$ cat config.mk
export PLATFORM = ihp-sg13g2
export DESIGN_NAME = median_window_reader
export DESIGN_NICKNAME = d
export VERILOG_FILES = /design/src/rtl/median_window_reader.sv
export SDC_FILE = /design/constraint.sdc
export NUM_CORES = 1
export LEC_CHECK = 0
export BUFFER_PORTS_ARGS = -buffer_cell sg13g2_buf_2
export CORE_MARGIN = 22
export CORE_UTILIZATION = 30
export DETAILED_ROUTE_END_ITERATION = 7
export PLACE_DENSITY = 0.58
export SETUP_SLACK_MARGIN = 0.15
export SYNTH_ARGS = -nofsm -noshare
export SYNTH_HDL_FRONTEND = slang
export SYNTH_SLANG_ARGS = --single-unit
$ cat constraint.sdc
create_clock -name CLK -period 3.8 [get_ports CLK]
set_input_delay 0.19 -clock CLK [delete_from_list [all_inputs] [get_ports CLK]]
set_output_delay 0.19 -clock CLK [all_outputs]
set_load 0.02 [all_outputs]
$ cat src/rtl/median_window_reader.sv
// Read-side sequencer for the median-filter frame buffer: walks every pixel in raster order,
// fetches its 3x3 neighbourhood (edges replicated) and offers it to the median core.
module median_window_reader #(
    parameter int IMG_W  = 32,
    parameter int IMG_H  = 32,
    parameter int ADDR_W = 10,
    parameter int PIX_W  = 8,
    localparam int XW    = $clog2(IMG_W),
    localparam int YW    = $clog2(IMG_H)
) (
    input  logic                 CLK,
    input  logic                 RST,
    input  logic                 start_i,
    output logic                 busy_o,
    output logic                 done_o,
    output logic                 rd_en_o,
    output logic [ADDR_W-1:0]    rd_addr_o,
    input  logic [PIX_W-1:0]     rd_data_i,
    output logic [9*PIX_W-1:0]   win_o,
    output logic                 win_valid_o,
    input  logic                 win_ready_i,
    output logic [XW-1:0]        pix_x_o,
    output logic [YW-1:0]        pix_y_o,
    output logic [2:0]           dbg_state_o
);

    typedef enum logic [2:0] {
        S_IDLE    = 3'd0,
        S_FETCH   = 3'd1,
        S_CAPTURE = 3'd2,
        S_PRESENT = 3'd3,
        S_DONE    = 3'd4
    } state_t;

    state_t state, state_nxt;

    logic [3:0]        k;
    logic [XW-1:0]     x;
    logic [YW-1:0]     y;
    logic [PIX_W-1:0]  win_q [9];

    logic [1:0]        tap_row, tap_col;
    logic [XW-1:0]     cx;
    logic [YW-1:0]     cy;
    logic [ADDR_W-1:0] tap_addr;
    logic              last_x, last_y, xfer;

    assign last_x = (x == XW'(IMG_W - 1));
    assign last_y = (y == YW'(IMG_H - 1));
    // Window handshake: a transfer happens on a rising edge where win_valid_o and
    // win_ready_i are both high; until then win_o/pix_x_o/pix_y_o do not change.
    assign xfer   = (state == S_PRESENT) && win_ready_i;

    always_ff @(posedge CLK) begin
        if (RST) begin
            state <= S_IDLE;
        end else begin
            state <= state_nxt;
        end
    end

    always_comb begin
        state_nxt = state;
        case (state)
            S_IDLE:    if (start_i) state_nxt = S_FETCH;
            S_FETCH:   if (k == 4'd8) state_nxt = S_CAPTURE;
            S_CAPTURE: state_nxt = S_PRESENT;
            S_PRESENT: if (win_ready_i) state_nxt = (last_x && last_y) ? S_DONE : S_FETCH;
            S_DONE:    state_nxt = S_IDLE;
            default:   state_nxt = S_IDLE;
        endcase
    end

    always_comb begin
        busy_o      = (state != S_IDLE);
        done_o      = (state == S_DONE);
        rd_en_o     = (state == S_FETCH);
        win_valid_o = (state == S_PRESENT);
        rd_addr_o   = (state == S_FETCH) ? tap_addr : '0;
        dbg_state_o = state;
    end

    // Tap k sits at row k/3 and column k%3 of the neighbourhood; clamp at the borders.
    always_comb begin
        case (k)
            4'd0, 4'd1, 4'd2: tap_row = 2'd0;
            4'd3, 4'd4, 4'd5: tap_row = 2'd1;
            default:          tap_row = 2'd2;
        endcase
        case (k)
            4'd0, 4'd3, 4'd6: tap_col = 2'd0;
            4'd1, 4'd4, 4'd7: tap_col = 2'd1;
            default:          tap_col = 2'd2;
        endcase
        cy = y;
        cx = x;
        if (tap_row == 2'd0 && y != '0) cy = y - YW'(1);
        if (tap_row == 2'd2 && !last_y) cy = y + YW'(1);
        if (tap_col == 2'd0 && x != '0) cx = x - XW'(1);
        if (tap_col == 2'd2 && !last_x) cx = x + XW'(1);
        tap_addr = ADDR_W'(cy) * ADDR_W'(IMG_W) + ADDR_W'(cx);
    end

    always_ff @(posedge CLK) begin
        if (RST) begin
            k <= '0;
            x <= '0;
            y <= '0;
            for (int i = 0; i < 9; i++) win_q[i] <= '0;
        end else begin
            if (state != S_FETCH) k <= '0;
            case (state)
                S_FETCH: begin
                    k <= k + 4'd1;
                    // Read data lags the strobe by one cycle, so it belongs to the previous tap.
                    if (k != 4'd0) win_q[k - 4'd1] <= rd_data_i;
                end
                S_CAPTURE: win_q[8] <= rd_data_i;
                S_PRESENT: begin
                    if (xfer) begin
                        if (last_x) begin
                            x <= '0;
                            y <= last_y ? '0 : y + YW'(1);
                        end else begin
                            x <= x + XW'(1);
                        end
                    end
                end
                default: ;
            endcase
        end
    end

    always_comb begin
        win_o = '0;
        for (int i = 0; i < 9; i++) win_o[PIX_W*i +: PIX_W] = win_q[i];
    end

    assign pix_x_o = x;
    assign pix_y_o = y;

endmodule
Yosys cells after proc, flatten, opt, wreduce, memory -nomap -nowiden
Memories as Yosys holds them, arrays and structs flattened. Cells that the tools add are included.

Register bits: 17. Output and inout port bits: 99. Input port bits: 12. Logic and storage cells: 87. Memories: 1. Memory bits (writable): 72.

Memories: win_q (depth 9, width 8, rd ports 9, clocked after memory_dff 0, write ports 9, RTL line 40) `logic [PIX_W-1:0] win_q [9];`.

Bitwise logic cells: 1. Mux-type cells: 29. Reduce and logical (&&, ||, !) cells: 25. $add $sub $neg: 7. Equal/unequal tests: 20.

Operators by type and width (count): two-way mux 5 bit (6); equality test 4 x 3 -> 1 bit, second input constant (4); two-way mux 8 bit (2); two-way mux 3 bit (4); two-way mux 4 bit (3); one-hot mux 3 bit (4 select lines) (1); OR reduction 3 bit (4); adder 10 x 5 -> 10 bit (1); adder 5 x 1 -> 5 bit, second input constant (2); equality test 5 bit, second input constant (2); two-way mux 1 bit (10); two-way mux 10 bit (1); nonzero test 5 bit (2); subtractor 5 x 1 -> 5 bit, second input constant (2); equality test 4 x 2 -> 1 bit, second input constant (2); one-hot mux 2 bit (2 select lines) (2); OR reduction 8 bit (1); equality test 3 x 2 -> 1 bit, second input constant (2); logical AND 1 bit (6); AND reduction 3 bit (2); adder 4 x 1 -> 4 bit, second input constant (1); equality test 2 bit, second input constant (2); equality test 4 x 1 -> 1 bit, second input constant (1); equality test 4 bit, second input constant (1); other kinds (15) (18).

Longest topological paths before layout
Gate-level depths: netlist of run 1.

Depth after elaboration: 9. Mapped depth: 9. Depth with buffers taken out: 5.

Least setup slack after synthesis of run 1
OpenSTA, ideal clock, no wires.

Path kind: flip-flop to flip-flop. From: register state[2], in the netlist dbg_state_o[2]. To: memory win_q[2][0]. Slack: 2.456 ns. Period minus slack after synthesis: 1.344 ns. Data arrival time: 1.222 ns. Stages on the path, launching flop included: 10. Setup time: 0.122 ns. Cell sequence: dfrbpq_1 -> buf_8 -> or2_1 -> buf_4 -> nand2b_1 -> buf_4 -> nand3b_1 -> nor3_2 -> buf_8 -> mux2_1.

RTL lines: start, declared (RTL line 35) `state_t state, state_nxt;`; start signal, assigned (RTL line 58) `state <= state_nxt;`; end, declared (RTL line 40).

Worst setup path after layout of run 1
From: register k[1]. To: output rd_addr_o[2].

Word-level cells in the longest chain between the ends: 9.

RTL lines: start, declared (RTL line 37) `logic [3:0] k;`; start signal, assigned (RTL line 114) `k <= k + 4'd1;`; equality test 4 x 1 -> 1 bit (tied with other cells) (RTL line 90) `case (k)`; OR reduction 3 bit (RTL line 90); one-hot mux 2 bit (2 select lines) * (RTL line 90); zero test 2 bit (RTL line 99) `if (tap_col == 2'd0 && x != '0) cx = x - XW'(1);`; logical AND 1 bit (RTL line 99); two-way mux 5 bit (RTL line 99); two-way mux 5 bit * (RTL line 100) `if (tap_col == 2'd2 && !last_x) cx = x + XW'(1);`; adder 10 x 5 -> 10 bit * (RTL line 101) `tap_addr = ADDR_W'(cy) * ADDR_W'(IMG_W) + ADDR_W'(cx);`; two-way mux 10 bit * (RTL line 79) `rd_addr_o = (state == S_FETCH) ? tap_addr : '0;`; end, declared (RTL line 17) `output logic [ADDR_W-1:0] rd_addr_o,`.

Every way passes the cells marked *; elsewhere a longest branch is shown, timed or not.

==> results of run 1 <==
[registers in the layout (all words and copies together) (netlist names)]
register and cells:
win_q 72, pix_x_o 5, pix_y_o 5, k 4
dbg_state_o 3
[report_power, final]
part	switching, mW	total (mW)	internal [mW]
Sequential	0.00240	1.28	1.27
Combinational	0.0436	0.0627	0.0190
Clock	0.301	0.937	0.636
Total	0.347	2.28	1.93
[cell usage in the layout, fill, tap and decap left out, drive strengths merged]
cell,count
nand3,9
tiehi,89
buf,160
nand3b,2
and2,6
dfrbpq,89
nand2,31
nand4,3
xor2,7
or2,5
a21oi,11
and3,1
xnor2,9
nor3,17
inv,18
o21ai,22
a22oi,4
or3,1
a221oi,2
nor2,28
nor4,3
mux2,59
nor2b,61
nand2b,25
[cell families after synthesis]
| kind of cell | share of synthesized area, % |
|---|---|
| XOR/XNOR | 2.82 |
| AO/OA/AOI/OAI | 4.58 |
| flip-flops | 52.9 |
| other | 0.0881 |
| AND/OR/NAND/NOR | 20.6 |
| multiplexers | 13.0 |
| buffers and inverters | 5.97 |
[worst paths after layout]
kind / from / endpoint / slack (ps)
worst max register to register: dbg_state_o[0] / win_q[6][2] / 2090
worst min register to register: win_q[7][5] / win_q[7][5] / 300
worst max-delay path: k[1] / rd_addr_o[2] / 1860
worst min-delay path: rd_data_i[4] / win_q[0][4] / 90
[per-stage QoR]
step                instance area [um2]  power (mW)  util, %  hold WS [ps]  std cells
CTS                               10500        2.30     38.9          69.5        662
floorplan                          8880        1.33        -           337        542
finish                            10500        2.28     38.9          92.3        662
global route                      10500        2.34     38.9          61.7        662
global placement                   9680        1.35     36.0           292        638
detailed placement                 9680        1.35     36.0           294        638
[routing by layer]
metal | share of wire, % | wire length (um) | track usage, %
Metal2 | 51 | 9360 | 13.3
Metal5 | 0 | 0 | 0
Metal3 | 48 | 8680 | 9.62
Metal4 | 1.2 | 223 | 0
[critical path, cell delays in order, from the launching register on]
cell      delay, ps
dfrbpq_1        250
buf_1           180
xor2_1          140
o21ai_1         250
nand4_1         180
o21ai_1         160
mux2_1          190
buf_2           100
[cell type report]
| type | count | area (um2) |
|---|---|---|
| fillers | 1668 | 16400 |
| clock inverters | 7 | 38.1 |
| flip-flops and latches | 89 | 4360 |
| inverters | 11 | 59.9 |
| clock buffers | 17 | 749 |
| tie cells | 89 | 646 |
| repair buffers | 143 | 1240 |
| multi-input cells | 306 | 3380 |
==> results.cfg, run 1 <==
[clock_network]
cts_root_buffer = buf_8
cts_buffer_depth = 2
clkSinkCount = 89
clk_pin_slew_ps = 30
clk_latency_ps = 300
cts_tree = built
cts_max_level = 4
cts_buffers = 17
cts_setup_buffers = 0
cts_repair_resize_count = 0
hold_buffers = 0

[timing]
skew_ps = 7.12
finalSetupTns_ps = 0
drv_fanout = 1
max_slew_margin_pct = 80.8
min_period_ps = 1940
max_freq_ghz = 0.514
fin_ws_ps = 1860
rsz0062_at_grt = false
slew_viol_final = 0
finalHoldViolations = 0
worst_slew_pin_slew_ps = 481
fin_crit_sh_pct = 51.2
finalSetupViolCount = 0

[synthesis]
synth_top_area_share_pct = 52.9
syn_area_um2 = 8240
ys_ff_latch = 89
synthTopCellsByArea = dfrbpq_1, mux2_1, nor2b_1, buf_1, nand2b_1
synth_top_cells_by_count = dfrbpq_1, nor2b_1, mux2_1, buf_1, nand2_1
netlist.top_cell.by_area = dfrbpq_1
syn_avg_cell_area_um2 = 18.1
synth_most_common_cell = dfrbpq_1
yosys_warnings = 1
yosys_most_used_dff = dfrbpq_1
ys_types = 30
ys_seq_area_share_pct = 52.9
synthCells = 454

[placement]
gp_congestion = 0.557
dp_hpwl_um = 14300
place_ws_ps = 2050
port_buffers = 110

[min_path]
hold_path_depth = 2
hold_class = input port to flop

[floorplan]
ios = 111
die_x_um = 210
coreArea_um2 = 26900
dieArea_um2 = 44000
rows = 43
fp.dieH_um = 210
tap-cell-count = 0
initial_core_util_pct = 30.6

[grt]
grt_max_degree = 17
grt_first_pass_wirelength_um = 27200
grt_pass1_vias = 3693
grt_use_total_pct = 5.63
overflow = 0
antenna_found_initial = 0

[worst_setup_path]
rr_worst_depth = 5
arrival_ps = 1750
endpoint_kind = output port
critPathKind = flop to output port
cp_max_fo = 7
cp-start-kind = flop
required_ps = 3610

[job]
max-cap-violations = 0

[drt]
drt_iter0_drc = 151
routed_wl_um = 18300
drc = 0
wl_per_cell_um = 27.6
drt_pass1_iterations = 4
dr_total_vias = 3508
vias_per_cell = 5.30
ant_nets = 0

[cells_and_area]
areaGrowthSynthToFinish_pct = 27.1
n_antenna_cell = 0
nets = 669
drive_gt1_share_pct = 20.1

[outcome]
violations = max-fanout violations
outcome = finished with violations

[pwr]
p_per_area_nw_per_um2 = 217
vdd_ir_drop_max_v = 0.00191
p_leak_nw = 1090
(Power assumes the default switching activity.)
==> inputs of run 2 (changes only) <==
Clock period 3.8 ns to 1.8 ns, I/O delays scaled along.
==> run 2 against run 1 <==
The run still ends with max-fanout violations unresolved. Cell count grew 3.5%. Critical path depth grew 2. Register-to-register slack lost 1700 ps. Sequential share of layout area shrank 0.95 points. Die area is the same. Routed wire length grew 2.2%. Hold slack lost 25 ps. Via count grew 1.9%. Clock skew grew 6.8 ps. Largest power group unchanged. Highest routed layer unchanged.
==> results.cfg, run 2 (synthesis results as in run 1) <==
[cells_and_area]
mostFrequentLayoutCells = buf_2, tiehi, dfrbpq_1
n_antenna_cell = 0
drive_gt1_share_pct = 20.4
nets = 692
areaGrowthSynthToFinish_pct = 30.2
seq_area_um2 = 4370
stdcell_count = 685
nFillCells = 1713
regMostFlops = win_q
largest_reg_flops = 72
multi_input_area_um2 = 3380
layout_commonest_cell = buf_2

[clock_network]
clk_pin_slew_ps = 30
cts_tree = built
cts_buffer_depth = 2
clkSinkCount = 89
cts_max_level = 4
clk_latency_ps = 310
cts_buffers = 17
cts_root_buffer = buf_8

[worst_setup_path]
endpoint_kind = output port
slowest_delay_ps = 230
cp_max_fo = 8
worstPathCellList = buf_4 -> nor2b_1 -> a22oi_1 -> buf_2 -> buf_1 -> nand2b_1 -> a22oi_1 -> a221oi_1 -> buf_2
cpMaxStageDelayCell = dfrbpq_1
r2r_slack_ps = 360
required_ps = 1710
cp-start-kind = flop
reg2reg_from = dbg_state_o[0]
arrival_ps = 1460
rr_worst_depth = 5
rr_endpoint = win_q[2][4]
critPathKind = flop to output port
critPathLaunch = k[2]

[timing]
worst_slew_pin_slew_ps = 366
min_period_ps = 1550
rsz0062_at_grt = false
fin_ws_ps = 248
drv_fanout = 1
skew_ps = 14.0
fin_crit_sh_pct = 86.2
finalSetupTns_ps = 0
max_slew_margin_pct = 85.4
finalSetupViolCount = 0
max_freq_ghz = 0.644
slew_viol_final = 0
finalHoldViolations = 0

[outcome]
outcome = finished with violations
violations = max-fanout violations

[placement]
place_ws_ps = 342
gp_congestion = 0.564
dp_hpwl_um = 14400
port_buffers = 110
dp.cells = 644

[drt]
dr_total_vias = 3576
ant_nets = 0
routed_wl_um = 18700
drt_iter0_drc = 124
vias_per_cell = 5.22
wl_per_cell_um = 27.2
drc = 0
drt_pass1_iterations = 4

[min_path]
hold_class = input port to flop
hold_path_depth = 3
holdCritStartpoint = RST
min_to = dbg_state_o[0]

[grt]
grt_use_metal2_pct = 13.2
grt_max_degree = 17
grt_first_pass_wirelength_um = 28100
grt_pass1_vias = 3899
grtUsagemetal4_pct = 0
antenna_found_initial = 0
grt.metal3_usage_pct = 10.1
overflow = 0
grt_use_total_pct = 5.75
top_usage_layer = Metal2

[floorplan]
initial_core_util_pct = 30.6
ios = 111
die_x_um = 210
dieArea_um2 = 44000
tap-cell-count = 0
rows = 43
coreArea_um2 = 26900
fp.dieH_um = 210

[pwr]
p_leak_nw = 1060
vdd_ir_drop_max_v = 0.00806
p_per_area_nw_per_um2 = 449

[job]
max-cap-violations = 0
run 2: cell count changes in the layout (fill, tap and decap cells not counted):
cell / before / now
buf_1: 33 / 44
buf_2: 110 / 113
buf_4: 0 / 1
dfrbpq_1: 89 / 86
dfrbpq_2: 0 / 3
dlygate4sd3_1: 0 / 8
run 2: layout make-up:
type,instances,share of cell area [%]
sequential,89,40.7
clock inverter,7,0.355
multi-input combinational,306,31.5
tie,89,6.02
clock buffer,17,6.98
timing repair buffer,166,13.9
inverter,11,0.558
run 2: repair_timing:
action	CTS	global route
setup buffers	4	5
setup endpoints to repair	5	4
pin swaps	2	5
hold buffers	5	3
resized for setup	1	6
endpoints found under the hold margin	6	4
run 2: worst max path at each step:
stage | to | slack, ps
after global routing | rd_addr_o[3] | 150
after global placement | win_q[4][5] | 360
after detailed placement | win_q[2][4] | 340
after CTS | rd_addr_o[2] | 190
final | rd_addr_o[3] | 250
after floorplan | win_q[2][0] | 460
run 2: stage by stage:
stage / power, mW / cell area (um2) / hold slack, ps / util, %
global route: 4.96 / 10700 / 61.8 / 39.9
global placement: 2.85 / 9730 / 291 / 36.1
finish: 4.82 / 10700 / 67.2 / 39.9
CTS: 4.85 / 10600 / 10.3 / 39.5
floorplan: 2.80 / 8880 / 287 / -
detailed placement: 2.85 / 9730 / 294 / 36.1
run 2: worst max-delay path, delay by kind of cell, from the launching register on:
kind / cells / cell delay [ps]
simple gates: 2 / 140
buf+inv: 4 / 500
compound gates: 3 / 290
flops: 1 / 230
run 2: routing by layer:
| layer | vias to the layer above | wire length [um] |
|---|---|---|
| Metal4 | 0 | 164 |
| Metal1 | 1920 | - |
| Metal2 | 1614 | 9350 |
| Metal5 | - | 0 |
| Metal3 | 42 | 9140 |
run 2: report_power, final:
part | total [mW] | internal [mW] | switching (mW)
registers | 2.69 | 2.69 | 0.00461
clock network | 1.98 | 1.34 | 0.634
logic | 0.148 | 0.0514 | 0.0965
